**config.mk**
```make
export PLATFORM = asap7
export DESIGN_NAME = ps2_host_tx
export DESIGN_NICKNAME = d
export VERILOG_FILES = /design/src/rtl/ps2_host_tx.sv
export SDC_FILE = /design/constraint.sdc
export NUM_CORES = 1
export LEC_CHECK = 0
export BUFFER_PORTS_ARGS = -buffer_cell BUFx4_ASAP7_75t_R
export CAP_MARGIN = 10
export CORE_MARGIN = 0.5
export CORE_UTILIZATION = 60
export CORNER = WC
export CTS_CLUSTER_DIAMETER = 20
export DETAILED_ROUTE_END_ITERATION = 8
export PLACE_DENSITY = 0.86
export SYNTH_ARGS = -nofsm -noshare
export SYNTH_HDL_FRONTEND = slang
export SYNTH_SLANG_ARGS = --single-unit
```
**constraint.sdc**
```tcl
# times in ps, capacitances in fF
create_clock -name i_clk -period 660 [get_ports i_clk]
set_clock_uncertainty 5 [all_clocks]
set_input_delay 66 -clock i_clk [delete_from_list [all_inputs] [get_ports i_clk]]
set_output_delay 66 -clock i_clk [all_outputs]
set_load 3 [all_outputs]
```
**src/rtl/ps2_host_tx.sv**
```systemverilog
// Host-to-device PS/2 transmitter: one command byte out over open-drain clock/data pull-low enables.
// Latency: INHIBIT_CYCLES of clock inhibit, then 11 device clock falling edges, then bus-idle wait.
// Backpressure: o_tx_ready only in IDLE; i_tx_valid while busy is ignored (no queue).
//
// Ports:
//   i_clk, i_rst_n               system clock, asynchronous active-low reset
//   i_tx_data/i_tx_valid/o_tx_ready  command byte handshake (accept = valid && ready)
//   o_busy                       high in every state except IDLE (receive path must ignore the bus)
//   o_done / o_error             1-cycle pulses: byte ACKed / transfer aborted
//   o_err_code                   01 timeout, 10 NACK; held until the next accepted request
//   i_sclk, i_data               PS/2 lines (asynchronous, synchronised here)
//   o_sclk_oe, o_data_oe         1 = pull the corresponding line low
// Optional build macro: PS2_TX_RETRY_EN (resend the latched byte once after a NACK or timeout).
module ps2_host_tx #(
    parameter int INHIBIT_CYCLES = 5000,
    parameter int TIMEOUT_CYCLES = 1_000_000
) (
    input  logic       i_clk,
    input  logic       i_rst_n,
    input  logic [7:0] i_tx_data,
    input  logic       i_tx_valid,
    output logic       o_tx_ready,
    output logic       o_busy,
    output logic       o_done,
    output logic       o_error,
    output logic [1:0] o_err_code,
    input  logic       i_sclk,
    input  logic       i_data,
    output logic       o_sclk_oe,
    output logic       o_data_oe
);

    localparam int CNT_MAX = (INHIBIT_CYCLES > TIMEOUT_CYCLES) ? INHIBIT_CYCLES : TIMEOUT_CYCLES;
    localparam int CNT_W   = $clog2(CNT_MAX + 1);
    localparam logic [CNT_W-1:0] INH_LAST = CNT_W'(INHIBIT_CYCLES - 1);
    localparam logic [CNT_W-1:0] TMO_LAST = CNT_W'(TIMEOUT_CYCLES - 1);

    // Each post-REQ state is named for what its exiting falling edge puts on the wire,
    // so REQ..ACK consume exactly 11 device clock falling edges.
    localparam logic [2:0] S_IDLE      = 3'd0;
    localparam logic [2:0] S_INHIBIT   = 3'd1;
    localparam logic [2:0] S_REQ       = 3'd2;
    localparam logic [2:0] S_DATA      = 3'd3;
    localparam logic [2:0] S_PARITY    = 3'd4;
    localparam logic [2:0] S_STOP      = 3'd5;
    localparam logic [2:0] S_ACK       = 3'd6;
    localparam logic [2:0] S_WAIT_IDLE = 3'd7;

    localparam logic [1:0] ERR_NONE    = 2'b00;
    localparam logic [1:0] ERR_TIMEOUT = 2'b01;
    localparam logic [1:0] ERR_NACK    = 2'b10;

    logic [2:0]       sclk_sync_q, sclk_sync_d;   // [1] = synced, [2] = previous synced
    logic [1:0]       data_sync_q, data_sync_d;
    logic [2:0]       state_q, state_d;
    logic [CNT_W-1:0] cnt_q, cnt_d;               // inhibit timer, then edge-to-edge timeout
    logic [8:0]       tx_q, tx_d;                 // {parity, byte} latched at accept
    logic [8:0]       shift_q, shift_d;
    logic [2:0]       bit_cnt_q, bit_cnt_d;
    logic             sclk_oe_q, sclk_oe_d;
    logic             data_oe_q, data_oe_d;
    logic             done_q, done_d;
    logic             error_q, error_d;
    logic [1:0]       err_code_q, err_code_d;
`ifdef PS2_TX_RETRY_EN
    logic             retry_q, retry_d;
`endif

    logic             sclk_s, data_s, sclk_fall;
    logic             fail;
    logic [1:0]       fail_code;
    logic [CNT_W-1:0] cnt_inc;

    assign sclk_s    = sclk_sync_q[1];
    assign data_s    = data_sync_q[1];
    assign sclk_fall = sclk_sync_q[2] & ~sclk_sync_q[1];
    assign cnt_inc   = cnt_q + CNT_W'(1);

    always_comb begin
        sclk_sync_d = {sclk_sync_q[1:0], i_sclk};
        data_sync_d = {data_sync_q[0], i_data};
        state_d     = state_q;
        cnt_d       = cnt_q;
        tx_d        = tx_q;
        shift_d     = shift_q;
        bit_cnt_d   = bit_cnt_q;
        sclk_oe_d   = sclk_oe_q;
        data_oe_d   = data_oe_q;
        done_d      = 1'b0;
        error_d     = 1'b0;
        err_code_d  = err_code_q;
        fail        = 1'b0;
        fail_code   = ERR_NONE;
`ifdef PS2_TX_RETRY_EN
        retry_d     = retry_q;
`endif

        // Edge-to-edge watchdog; a falling edge in the expiry cycle still wins.
        if (state_q != S_IDLE && state_q != S_INHIBIT) begin
            if (sclk_fall) begin
                cnt_d = '0;
            end else if (cnt_q == TMO_LAST) begin
                fail      = 1'b1;
                fail_code = ERR_TIMEOUT;
            end else begin
                cnt_d = cnt_inc;
            end
        end

        case (state_q)
            S_IDLE: begin
                sclk_oe_d = 1'b0;
                data_oe_d = 1'b0;
                if (i_tx_valid) begin
                    tx_d       = {~^i_tx_data, i_tx_data};
                    err_code_d = ERR_NONE;
                    state_d    = S_INHIBIT;
                    cnt_d      = '0;
                    sclk_oe_d  = 1'b1;
                    data_oe_d  = (INHIBIT_CYCLES == 1);
`ifdef PS2_TX_RETRY_EN
                    retry_d    = 1'b0;
`endif
                end
            end
            S_INHIBIT: begin
                if (!sclk_oe_q) begin
                    // Entered from a retry with both lines released; start holding the clock.
                    sclk_oe_d = 1'b1;
                    data_oe_d = (INHIBIT_CYCLES == 1);
                end else if (cnt_q == INH_LAST) begin
                    state_d   = S_REQ;
                    sclk_oe_d = 1'b0;
                    cnt_d     = '0;
                    shift_d   = tx_q;
                end else begin
                    cnt_d = cnt_inc;
                    // Start bit goes low in the final inhibit cycle, while the clock is still held.
                    if (cnt_inc == INH_LAST) data_oe_d = 1'b1;
                end
            end
            S_REQ: begin
                if (sclk_fall) begin
                    data_oe_d = ~shift_q[0];
                    shift_d   = {1'b0, shift_q[8:1]};
                    bit_cnt_d = 3'd1;
                    state_d   = S_DATA;
                end
            end
            S_DATA: begin
                if (sclk_fall) begin
                    data_oe_d = ~shift_q[0];
                    shift_d   = {1'b0, shift_q[8:1]};
                    if (bit_cnt_q == 3'd7) state_d = S_PARITY;
                    else                   bit_cnt_d = bit_cnt_q + 3'd1;
                end
            end
            S_PARITY: begin
                if (sclk_fall) begin
                    data_oe_d = ~shift_q[0];   // parity bit is all that is left in the shifter
                    state_d   = S_STOP;
                end
            end
            S_STOP: begin
                if (sclk_fall) begin
                    data_oe_d = 1'b0;          // stop bit = released line
                    state_d   = S_ACK;
                end
            end
            S_ACK: begin
                if (sclk_fall) begin
                    if (!data_s) begin
                        state_d = S_WAIT_IDLE;
                    end else begin
                        fail      = 1'b1;
                        fail_code = ERR_NACK;
                    end
                end
            end
            S_WAIT_IDLE: begin
                if (sclk_s && data_s) begin
                    state_d = S_IDLE;
                    done_d  = 1'b1;
                end
            end
            default: begin
                state_d   = S_IDLE;
                sclk_oe_d = 1'b0;
                data_oe_d = 1'b0;
            end
        endcase

        if (fail) begin
            sclk_oe_d = 1'b0;
            data_oe_d = 1'b0;
            cnt_d     = '0;
            done_d    = 1'b0;
`ifdef PS2_TX_RETRY_EN
            if (!retry_q) begin
                retry_d = 1'b1;
                state_d = S_INHIBIT;
            end else begin
                state_d    = S_IDLE;
                error_d    = 1'b1;
                err_code_d = fail_code;
            end
`else
            state_d    = S_IDLE;
            error_d    = 1'b1;
            err_code_d = fail_code;
`endif
        end
    end

    always_ff @(posedge i_clk or negedge i_rst_n) begin
        if (!i_rst_n) begin
            sclk_sync_q <= 3'b111;
            data_sync_q <= 2'b11;
            state_q     <= S_IDLE;
            cnt_q       <= '0;
            tx_q        <= '0;
            shift_q     <= '0;
            bit_cnt_q   <= '0;
            sclk_oe_q   <= 1'b0;
            data_oe_q   <= 1'b0;
            done_q      <= 1'b0;
            error_q     <= 1'b0;
            err_code_q  <= ERR_NONE;
        end else begin
            sclk_sync_q <= sclk_sync_d;
            data_sync_q <= data_sync_d;
            state_q     <= state_d;
            cnt_q       <= cnt_d;
            tx_q        <= tx_d;
            shift_q     <= shift_d;
            bit_cnt_q   <= bit_cnt_d;
            sclk_oe_q   <= sclk_oe_d;
            data_oe_q   <= data_oe_d;
            done_q      <= done_d;
            error_q     <= error_d;
            err_code_q  <= err_code_d;
        end
    end

`ifdef PS2_TX_RETRY_EN
    always_ff @(posedge i_clk or negedge i_rst_n) begin
        if (!i_rst_n) retry_q <= 1'b0;
        else          retry_q <= retry_d;
    end
`endif

    assign o_tx_ready = (state_q == S_IDLE);
    assign o_busy     = (state_q != S_IDLE);
    assign o_done     = done_q;
    assign o_error    = error_q;
    assign o_err_code = err_code_q;
    assign o_sclk_oe  = sclk_oe_q;
    assign o_data_oe  = data_oe_q;

endmodule

```
; Yosys cells after proc, flatten, opt, wreduce, memory -nomap -nowiden
; Cells that the tools add are included.
[op_classes]
addsub = 2
n_eq_ne = 32
n_mux = 60
bitwise_logic = 3
n_reduce_logical = 19
[ops]
columns = operator, n
row1 = $mux 20, 7
row2 = $mux 3, 15
row3 = $eq 20x13->1 const B, 2
row4 = $pmux 20 s2, 1
row5 = $ne 3x3->1 const B, 10
row6 = $mux 9, 3
row7 = $pmux 3 s8, 1
row8 = $mux 1, 23
row9 = $add 20x1->20 const B, 1
row10 = $eq 20x20->1 const B, 1
row11 = $pmux 9 s2, 1
row12 = $eq 3x3->1 const B, 5
row13 = $mux 2, 6
row14 = $reduce_and 11->1, 1
row15 = $ne 2x2->1 const B, 5
row16 = $ne 4x4->1 const B, 2
row17 = $reduce_and 4->1, 2
row18 = $reduce_bool 2->1, 4
row19 = $reduce_xnor 8->1, 1
row20 = $eq 3x2->1 const B, 2
row21 = $ne 3x1->1 const B, 2
row22 = $pmux 3 s2, 1
row23 = $reduce_bool 3->1, 2
row24 = $reduce_and 5->1, 1
row25 = other kinds (14), 17
[totals]
register_bits = 55
in_bits = 13
out_inout_bits = 8
elab_cells = 128

; Logic depth before layout (Yosys ltp)
; Gate-level depths: netlist of the first run.
[depth]
depth_word = 9
mapped_depth = 10
depth_no_buf = 7

; Worst setup path before layout of the first run
; OpenSTA, ideal clock, no wires.
[synth_timing]
kind = register to register
startpoint = reg cnt_q[2]
endpoint = reg data_oe_q (netlist: o_data_oe)
setup_time_ps = 10.6
arrival_time_ps = 542.0
required_time_ps = 644.4
setup_slack_ps = 102.5
stages_incl_launch_ff = 10
n_path_buf = 2
path_cell_list = DFFASRHQNx1 OR4x1 BUFx6f OR4x1 OR5x1 AO21x1 AND4x1 AO21x1 OA211x2 BUFx6f
[synth_between]
elab_chain_len = 9
[synth_rtl]
columns = item, line
row1 = from (decl), 56  ; logic [CNT_W-1:0] cnt_q, cnt_d;
row2 = from (signal assigned), 233  ; cnt_q <= cnt_d;
row3 = "parallel branches: the longest is 9 deep, another holds $add 20x1->20", -
row4 = to (signal assigned), 238  ; data_oe_q <= data_oe_d;
row5 = to (decl), 61  ; logic data_oe_q, data_oe_d;
; Parallel ways; which one is timed is not known.
; A chain may end at the register's enable or synchronous reset.

; Final worst setup path of the first run
[layout_timing]
startpoint = reg cnt_q[0]
endpoint = reg data_oe_q (netlist: o_data_oe)
; Same word-level chain as after synthesis.

==> run summary, run 1 <==
FF-to-FF setup slack: 72 ps
FF-to-FF Start: cnt_q[0]
clock latency on the worst-skew pair: 92 ps
HPWL Detailed: 617.9 um
static leakage: 550.7 nW
kind of critical path: reg -> reg
DR vias/cell: 7.044
WHS Endpoint: sclk_sync_q[0]
drt drc: 0
Hold Worst Slack: 18.69 ps
Syn Area/Cell: 0.1364 um2
Detailed Route WL: 844 um
H-tree Lvls: 2
Buffers & Inverters on Critical Path: 0
Die Wd: 10.01 um
Crit Path Max Fanout: 9
top cells by count, synth: DFFASRHQNx1, INVx1, AO21x1
critical path endpoint category: flop
routability cong.: 0.6126
CP top delay family: simple AND/OR/NAND/NOR gates
DRT Pass-1 Iters: 4
Setup crit start kind: flop
nets: 443
DR WL/cell: 1.698 um
Cell Area, Synth: 48.70 um2
RSZ-0062 raised after global routing: no
# rows: 33
Unique masters post-synth: 33
Rel. slew slack: 35.58%
CTS Buffer Depth: 2
top post-synthesis cells by area: DFFASRHQNx1, AO21x1, OA21x2, INVx1, NOR2x1
placed instance area: 53.33 um2
Pwr Density: 5358 nW/um2
Max Cap Viol: 0
fmax: 1700 MHz
vias in the first global route: 3113
largest family of logic cells by synthesized area: simple AND/OR/NAND/NOR gates
worst hold path type: in -> reg
yosys synthesis warning count: 1
core box area: 79.87 um2
CP max stage cell: DFFASRHQNx1
DRT iter0 DRCs: 57
ratio of cells with drive above 1 in the final layout: 26.22%
Buffers on Ports: 20
Data required, critical path: 721 ps
CTS tree: done
VDD IR max: 1.723 mV
Least-Margin Pin Slew: 206.1 ps
Non-Filler Instances: 497
total power: 294.5 uW
final instance area: 54.95 um2
XOR/XNOR Fraction of Synth Area: 3.952%
gr usage total: 10.53%
Compound-Gate Fraction of Synth Area: 22.40%
most common cell in the netlist: DFFASRHQNx1
initial core utilization: 60.97%
asr flop ratio synth: 100.0%
slowest stage delay, CP: 144 ps
number of hold violations in the final report: 0
simple-gate share of the synthesized area: 22.54%
# clock sinks: 55
crit share post-route: 89.10%
post-CTS resize count: 0
WHS Path Cells: 3
reg2reg end: o_data_oe
fin. max-slew vios: 0
predominant post-synthesis flop cell: DFFASRHQNx1
ANT nets after route: 0
largest net degree at the start of global routing: 56
CTS Buf Count: 5
Final Setup Violations: 0
dpl cells: 477
post-synth top area share: 42.81%
n_diodes: 0
CP Data Arrival Time: 649 ps
Synth area leader: DFFASRHQNx1
min-delay src: i_sclk
min Tclk post-route: 588.1 ps
area share of fa/ha/maj cells after synthesis: 0%
status: finished clean
total grt overflow: 0
CP cell instances: OR4x1, OR3x1, OR2x2, XNOR2x2, AND4x1, AO21x1, OA211x2
via count: 3501
CTS Root Cell: BUFx2
synthesized instance count: 357
register area share after synthesis: 42.81%
synthesis-stage register bit count: 55
Ports: 21
die height: 10.01 um
final setup TNS: 0 ps
Area Growth Syn to Fin: 12.84%
first-pass GRT wire length: 1374 um
CTS clk-pin slew, worst paths: 77 ps
R2R depth: 7
full die area: 100.2 um2
how the worst max path moves through the flow:
stage / to / cells after the start / start / slack, ps
floorplan: o_data_oe / 9 / cnt_q[2] / 102
global placement: o_data_oe / 7 / cnt_q[0] / 101
detailed placement: o_data_oe / 7 / cnt_q[0] / 94
CTS: o_data_oe / 7 / cnt_q[0] / 78
global route: o_data_oe / 7 / cnt_q[0] / 65
finish: o_data_oe / 7 / cnt_q[0] / 72
report_power, final:
group	switching, mW	internal (mW)
registers	0.0208	0.0886
clock network	0.0249	0.0127
logic	0.0778	0.0691
layer usage:
layer	global-route usage [%]	wire [um]	vias to the layer above
M7	0	0	-
M5	2.378	14	0
M1	-	-	1307
M6	0	0	0
M2	25.29	294	1933
M3	22.12	450	234
M4	1.596	84	27
final cells by class:
type	instances	area [um2]
multi-input combinational	231	23.81
fill	424	24.92
clock buffer	6	0.5686
clock inverter	2	0.1750
sequential	55	20.85
timing repair buffer	36	3.208
inverter	46	2.012
tap	66	1.925
tie	55	2.406
sequential cells by signal, summed over array words and instances (netlist names), 2 cells and up:
signal and count:
cnt_q 20, state_q 3, tx_q 9, o_err_code 2, shift_q 9, sclk_sync_q 3
bit_cnt_q 3, data_sync_q 2
metrics by stage:
step                utilization, %  setup slack (ps)
CTS                          68.53             77.76
global placement             66.78             101.1
detailed placement           66.78             93.96
floorplan                        -             102.5
finish                       68.80             71.91
global route                 68.80             64.87
tightest hold or removal path, delay by kind of cell:
family   cells  cell delay (ps)
buf+inv      3               87
cell usage in the layout (no fill, tap or decap), drive strengths merged:
| cell type | count |
|---|---|
| OA21 | 21 |
| TIEHI | 55 |
| NOR2 | 22 |
| OR5 | 2 |
| AO211 | 1 |
| AND5 | 4 |
| DFFASRHQN | 55 |
| OAI21 | 4 |
| AO22 | 3 |
| AO221 | 1 |
| OAI22 | 7 |
| AND2 | 12 |
| OR2 | 9 |
| NOR3 | 4 |
| OA211 | 12 |
| AO21 | 39 |
| AND3 | 14 |
| OR3 | 16 |
| XOR2 | 1 |
| AOI21 | 9 |
| BUF | 42 |
| AND4 | 8 |
| INV | 48 |
| OR4 | 7 |
| XNOR2 | 11 |
| NAND2 | 19 |
| AO32 | 3 |
| AOI22 | 2 |
cells by family (layout without fill, tap and decap cells):
| family | Yosys count | after routing |
|---|---|---|
| AND/OR/NAND/NOR | 117 | 117 |
| XOR/XNOR | 12 | 12 |
| flip-flops | 55 | 55 |
| AO/OA/AOI/OAI | 102 | 102 |
| other | 1 | 55 |
| buffers and inverters | 70 | 90 |
timing repair:
action	4_1_cts	5_1_grt
hold endpoints to repair	7	7
setup buffers	0	0
hold buffers	9	3
Note: power is estimated with default switching activity, not from simulation.
==> run 2, diff against run 1 <==
ABC_AREA = 1   (was default)
PLACE_DENSITY = 0.85   (was 0.86)
==> run 2 against run 1 <==
Non-clock buffer count up 2. Largest power group unchanged. Critical path type unchanged. Highest routed layer unchanged. Clock power down 6.9%. Synthesized cell count up 22%. Worst hold slack worse by 2.6 ps. Critical path depth up 4. Largest cell class unchanged. First-iteration DRC count down 35%. Die area up 18%. Setup slack better by 16 ps. Design area up 20%. Sequential share of layout area down 6.3 points. Count of clock-buffer cells in the layout down 1.
==> run summary, run 2 <==
status: finished clean (unchanged)
FF-to-FF setup slack: 88 ps (was 72 ps)
CP Data Arrival Time: 628 ps (was 649 ps)
DR vias/cell: 6.790 (was 7.044)
max FFs per register: 20 (unchanged)
CP top delay family: simple AND/OR/NAND/NOR gates (unchanged)
asr flop ratio synth: 100.0% (unchanged)
H-tree Lvls: 2 (unchanged)
VDD IR max: 2.122 mV (was 1.723 mV)
Die Wd: 10.88 um (was 10.01 um)
Hold Worst Slack: 16.06 ps (was 18.69 ps)
clock latency on the worst-skew pair: 95 ps (was 92 ps)
Unique masters post-synth: 38 (was 33)
CTS clk-pin slew, worst paths: 86 ps (was 77 ps)
vias in the first global route: 3796 (was 3113)
full die area: 118.4 um2 (was 100.2 um2)
drt drc: 0 (unchanged)
pre-CTS setup slack: 110.2 ps (was 93.96 ps)
Max Cap Viol: 0 (unchanged)
CTS Buffer Depth: 2 (unchanged)
commonest non-fill, non-tap cell in the layout: NOR2x1
HPWL Detailed: 812.9 um (was 617.9 um)
M2 wire length: 382 um (was 294 um)
largest net degree at the start of global routing: 56 (unchanged)
Ports: 21 (unchanged)
Pwr Density: 4913 nW/um2 (was 5358 nW/um2)
DRT iter0 DRCs: 37 (was 57)
Buffers on Ports: 20 (unchanged)
total grt overflow: 0 (unchanged)
crit share post-route: 86.66% (was 89.10%)
# clock sinks: 55 (unchanged)
DRT Pass-1 Iters: 3 (was 4)
synthesis-stage register bit count: 55 (unchanged)
Data required, critical path: 716 ps (was 721 ps)
fin. max-slew vios: 0 (unchanged)
CTS Root Cell: BUFx2 (unchanged)
Hold-fix buffers, CTS: 13 (was 9)
placed instance area: 64.06 um2 (was 53.33 um2)
DR top layer: M5 (unchanged)
slowest stage delay, CP: 136 ps (was 144 ps)
M3 Wirelength: 570 um (was 450 um)
Area Growth Syn to Fin: 12.39% (was 12.84%)
routability cong.: 0.6014 (was 0.6126)
Buffers & Inverters on Critical Path: 1 (was 0)
Final Setup Violations: 0 (unchanged)
static leakage: 656.4 nW (was 550.7 nW)
kind of critical path: reg -> reg (unchanged)
top cells by count, synth: NOR2x1, INVx1, DFFASRHQNx1 (was DFFASRHQNx1, INVx1, AO21x1)
ANT nets after route: 0 (unchanged)
post-synth top area share: 35.58% (was 42.81%)
number of hold violations in the final report: 0 (unchanged)
core box area: 95.53 um2 (was 79.87 um2)
predominant post-synthesis flop cell: DFFASRHQNx1 (unchanged)
CTS tree: done (unchanged)
fillers: 488 (was 424)
Crit Path Max Fanout: 11 (was 9)
register name with the most flops: cnt_q (unchanged)
Rel. slew slack: 35.68% (was 35.58%)
Post-CTS Repair Setup Buffers: 0 (unchanged)
die height: 10.88 um (was 10.01 um)
most common cell in the netlist: NOR2x1 (was DFFASRHQNx1)
CP max stage cell: DFFASRHQNx1 (unchanged)
yosys synthesis warning count: 1 (unchanged)
worst hold path type: in -> async (was in -> reg)
top post-synthesis cells by area: DFFASRHQNx1, NOR2x1, OAI21x1, NAND2x1, INVx1 (was DFFASRHQNx1, AO21x1, OA21x2, INVx1, NOR2x1)
synthesized instance count: 437 (was 357)
via count: 4040 (was 3501)
total power: 323.6 uW (was 294.5 uW)
DR WL/cell: 1.768 um (was 1.698 um)
Final WS setup: 88.04 ps (was 71.91 ps)
M4 WL: 84 um (unchanged)
nets: 535 (was 443)
Least-Margin Pin Slew: 205.8 ps (was 206.1 ps)
register area share after synthesis: 35.58% (was 42.81%)
CTS Buf Count: 5 (unchanged)
Worst Setup SP: cnt_q[0] (unchanged)
Detailed Route WL: 1052 um (was 844 um)
R2R depth: 11 (was 7)
ratio of cells with drive above 1 in the final layout: 24.47% (was 26.22%)
post-CTS resize count: 0 (unchanged)
Synth area leader: DFFASRHQNx1 (unchanged)
min Tclk post-route: 572.0 ps (was 588.1 ps)
most frequent cells in the layout: NOR2x1, INVx1, DFFASRHQNx1, TIEHIx1, NAND2x1 (was DFFASRHQNx1, TIEHIx1, INVx1)
Setup crit start kind: flop (unchanged)
Syn Area/Cell: 0.1341 um2 (was 0.1364 um2)
CP cell instances: NOR2x2, AND2x4, NAND2x2, NOR2x2, INVx2, NOR2x2, NAND2x2, NAND2x2, OAI21x1, NAND2x1, OAI21x1 (was OR4x1, OR3x1, OR2x2, XNOR2x2, AND4x1, AO21x1, OA211x2)
FF-to-FF Start: cnt_q[0] (unchanged)
reg2reg end: state_q[0] (was o_data_oe)
fmax: 1748 MHz (was 1700 MHz)
RSZ-0062 raised after global routing: no (unchanged)
critical path endpoint category: flop (unchanged)
final instance area: 65.86 um2 (was 54.95 um2)
first-pass GRT wire length: 1778 um (was 1374 um)
final setup TNS: 0 ps (unchanged)
Cell Area, Synth: 58.60 um2 (was 48.70 um2)
Largest regs: cnt_q x20, shift_q x9, tx_q x9 (unchanged)
# rows: 36 (was 33)
gr usage total: 11.39% (was 10.53%)
n_diodes: 0 (unchanged)
initial core utilization: 61.34% (was 60.97%)
==> run 2: area by class of cell <==
class	count	area, um2	area share [%]
timing repair buffer	38	3.353	5.092
clock buffer	5	0.3645	0.5535
tap	72	2.100	3.188
tie	55	2.406	3.653
multi-input combinational	305	33.48	50.83
sequential	55	20.85	31.66
clock inverter	3	0.4811	0.7306
inverter	62	2.829	4.295
==> run 2: power breakdown <==
group	switching, mW	total [mW]	internal (mW)	leakage, nW
Sequential	0.0186	0.106	0.0869	115
Combinational	0.107	0.183	0.0750	532
Clock	0.0264	0.0350	0.00860	9.08
==> run 2: worst max-delay path by stage <==
stage | end | slack, ps | depth (start not counted)
CTS | state_q[1] | 96 | 11
detailed placement | state_q[1] | 110 | 11
global placement | state_q[0] | 126 | 11
global route | state_q[0] | 72 | 11
finish | state_q[0] | 88 | 11
floorplan | o_data_oe | 167 | 12
==> run 2: logic make-up after synthesis <==
| group | Yosys count | share of synthesized area (%) |
|---|---|---|
| buf+inv | 76 | 7.216 |
| other cells | 1 | 0.07465 |
| xor+xnor | 15 | 4.105 |
| flops | 55 | 35.58 |
| simple gates | 187 | 33.27 |
| compound gates | 103 | 19.76 |
==> run 2: worst register-to-register path: stages (launching register included) <==
cell,delay (ps)
DFFASRHQNx1,136
NOR2x2,55
AND2x4,48
NAND2x2,23
NOR2x2,27
INVx2,24
NOR2x2,24
NAND2x2,28
NAND2x2,50
OAI21x1,70
NAND2x1,31
OAI21x1,16
==> run 2: per-layer routing <==
metal / global-route usage, % / up-vias
M1: - / 1521
M2: 26.36 / 2254
M3: 25.11 / 239
M4: 1.708 / 26
M5: 1.977 / 0
M6: 0 / 0
M7: 0 / -
==> run 2: through the flow <==
step,std cells,util (%)
floorplan,491,-
global placement,574,67.06
detailed placement,574,67.06
CTS,595,68.94
global route,595,68.94
finish,595,68.94
==> run 3, diff against run 2 <==
CORE_UTILIZATION = 55   (was 60)
PLACE_DENSITY = 0.8   (was 0.85)
==> run 3 against run 2 <==
Final cell count is 0.67% higher. Maximum frequency grew 2.6%. Critical path depth stayed put. Setup slack improved by 15 ps. Sequential cell count unchanged. Largest cell class unchanged. Design area about the same. Total power up 0.17%. Sequential share of layout area barely moved.
==> run summary, run 3 (synthesis gave the netlist of run 2 again) <==
pre-CTS setup slack: 110.4 ps (was 110.2 ps)
CP max stage cell: DFFASRHQNx1 (unchanged)
full die area: 128.2 um2 (was 118.4 um2)
Rel. slew slack: 35.77% (was 35.68%)
via count: 3902 (was 4040)
RSZ-0062 raised after global routing: no (unchanged)
final setup TNS: 0 ps (unchanged)
routability cong.: 0.5844 (was 0.6014)
ratio of cells with drive above 1 in the final layout: 24.47% (unchanged)
CP cell instances: NOR2x2, AND2x4, NAND2x2, NOR2x2, INVx2, NOR2x2, NAND2x2, NAND2x2, OAI21x1, NAND2x1, OAI21x1 (unchanged)
status: finished clean (unchanged)
slowest stage delay, CP: 132 ps (was 136 ps)
Area Growth Syn to Fin: 12.37% (was 12.39%)
VDD IR max: 2.858 mV (was 2.122 mV)
n_diodes: 0 (unchanged)
min Tclk post-route: 557.4 ps (was 572.0 ps)
placed instance area: 64.18 um2 (was 64.06 um2)
most frequent cells in the layout: NOR2x1, INVx1, DFFASRHQNx1, TIEHIx1, NAND2x1 (unchanged)
CTS clk-pin slew, worst paths: 77 ps (was 86 ps)
register name with the most flops: cnt_q (unchanged)
post-CTS resize count: 0 (unchanged)
Pwr Density: 4923 nW/um2 (was 4913 nW/um2)
Detailed Route WL: 1030 um (was 1052 um)
commonest non-fill, non-tap cell in the layout: NOR2x1 (unchanged)
first-pass GRT wire length: 1733 um (was 1778 um)
number of hold violations in the final report: 0 (unchanged)
static leakage: 658.1 nW (was 656.4 nW)
DR vias/cell: 6.514 (was 6.790)
drt drc: 0 (unchanged)
max FFs per register: 20 (unchanged)
crit share post-route: 84.45% (was 86.66%)
clock latency on the worst-skew pair: 91 ps (was 95 ps)
Setup crit start kind: flop (unchanged)
CP Data Arrival Time: 620 ps (was 628 ps)
CTS Root Cell: BUFx2 (unchanged)
Max Cap Viol: 0 (unchanged)
Die Wd: 11.32 um (was 10.88 um)
Crit Path Max Fanout: 11 (unchanged)
ANT nets after route: 0 (unchanged)
# clock sinks: 55 (unchanged)
worst hold path type: in -> async (unchanged)
kind of critical path: reg -> reg (unchanged)
Ports: 21 (unchanged)
critical path endpoint category: flop (unchanged)
fin. max-slew vios: 0 (unchanged)
# rows: 38 (was 36)
M3 Wirelength: 547 um (was 570 um)
fmax: 1794 MHz (was 1748 MHz)
M4 WL: 85 um (was 84 um)
Largest regs: cnt_q x20, shift_q x9, tx_q x9 (unchanged)
DRT Pass-1 Iters: 4 (was 3)
total grt overflow: 0 (unchanged)
utilization after layout: 62.55% (was 68.94%)
nets: 535 (unchanged)
gr usage total: 10.66% (was 11.39%)
Final WS setup: 102.6 ps (was 88.04 ps)
largest net degree at the start of global routing: 56 (unchanged)
CTS Buffer Depth: 2 (unchanged)
DRT iter0 DRCs: 105 (was 37)
HPWL Detailed: 805.4 um (was 812.9 um)
Least-Margin Pin Slew: 205.5 ps (was 205.8 ps)
initial core utilization: 55.66% (was 61.34%)
M2 wire length: 385 um (was 382 um)
Final Setup Violations: 0 (unchanged)
DR WL/cell: 1.720 um (was 1.768 um)
die height: 11.32 um (was 10.88 um)
Data required, critical path: 723 ps (was 716 ps)
CTS tree: done (unchanged)
CTS Buf Count: 5 (unchanged)
Buffers on Ports: 20 (unchanged)
vias in the first global route: 3729 (was 3796)
final instance area: 65.84 um2 (was 65.86 um2)
H-tree Lvls: 2 (unchanged)
core box area: 105.3 um2 (was 95.53 um2)
run 3: changes by cell type in the layout (fill, tap and decap cells not counted), sizes merged:
| cell | before | now |
|---|---|---|
| BUF | 43 | 45 |
| CKINVDC | 1 | 0 |
| INV | 64 | 63 |
run 3: through the flow:
stage                     total power, mW  std cells  hold slack (ps)
after global routing               0.3372        599            11.48
after CTS                          0.3246        599            17.60
after floorplan                    0.2652        491            18.16
after global placement             0.2862        578            62.69
final                              0.3241        599            17.97
after detailed placement           0.2879        578            62.89
run 3: report_power, final:
| group | switching [mW] | internal [mW] | total, mW |
|---|---|---|---|
| registers | 0.0186 | 0.0869 | 0.106 |
| clock network | 0.0246 | 0.0122 | 0.0368 |
| logic | 0.106 | 0.0749 | 0.182 |
run 3: layout make-up:
type / count / area [um2]
fill: 559 / 39.42
inverter: 62 / 2.829
sequential: 55 / 20.85
multi-input combinational: 305 / 33.48
clock buffer: 7 / 0.6124
clock inverter: 1 / 0.1021
timing repair buffer: 38 / 3.353
tap: 76 / 2.216
tie: 55 / 2.406
run 3: routing by layer:
metal  global-route usage, %  vias up  share of wire, %
M1                         -     1521                 -
M2                     24.72     2159                37
M3                     23.41      208                53
M4                     1.930       14               8.3
M5                     1.662        0               1.2
M6                         0        0                 0
M7                         0        -                 0
run 3: critical path: cells and delay by family, from the launching register on:
| family | cells | cell delay, ps |
|---|---|---|
| buffers and inverters | 1 | 23 |
| AOI/OAI and AO/OA | 2 | 86 |
| DFF | 1 | 132 |
| and+or+nand+nor | 8 | 285 |
run 3: final timing paths:
check	start	endpoint	slack, ps	cells after the start
max in group asynchronous	i_rst_n	sclk_sync_q[1]	519	2
min	i_rst_n	cnt_q[2]	18	2
max	cnt_q[0]	state_q[2]	103	11
min in group i_clk	i_data	data_sync_q[0]	21	3
max reg2reg	cnt_q[0]	state_q[2]	103	11
min reg2reg	data_sync_q[0]	data_sync_q[1]	60	1
run 3: repair_timing:
action	CTS	global route
hold endpoints to repair	15	0
setup buffers	0	0
hold buffers	13	0
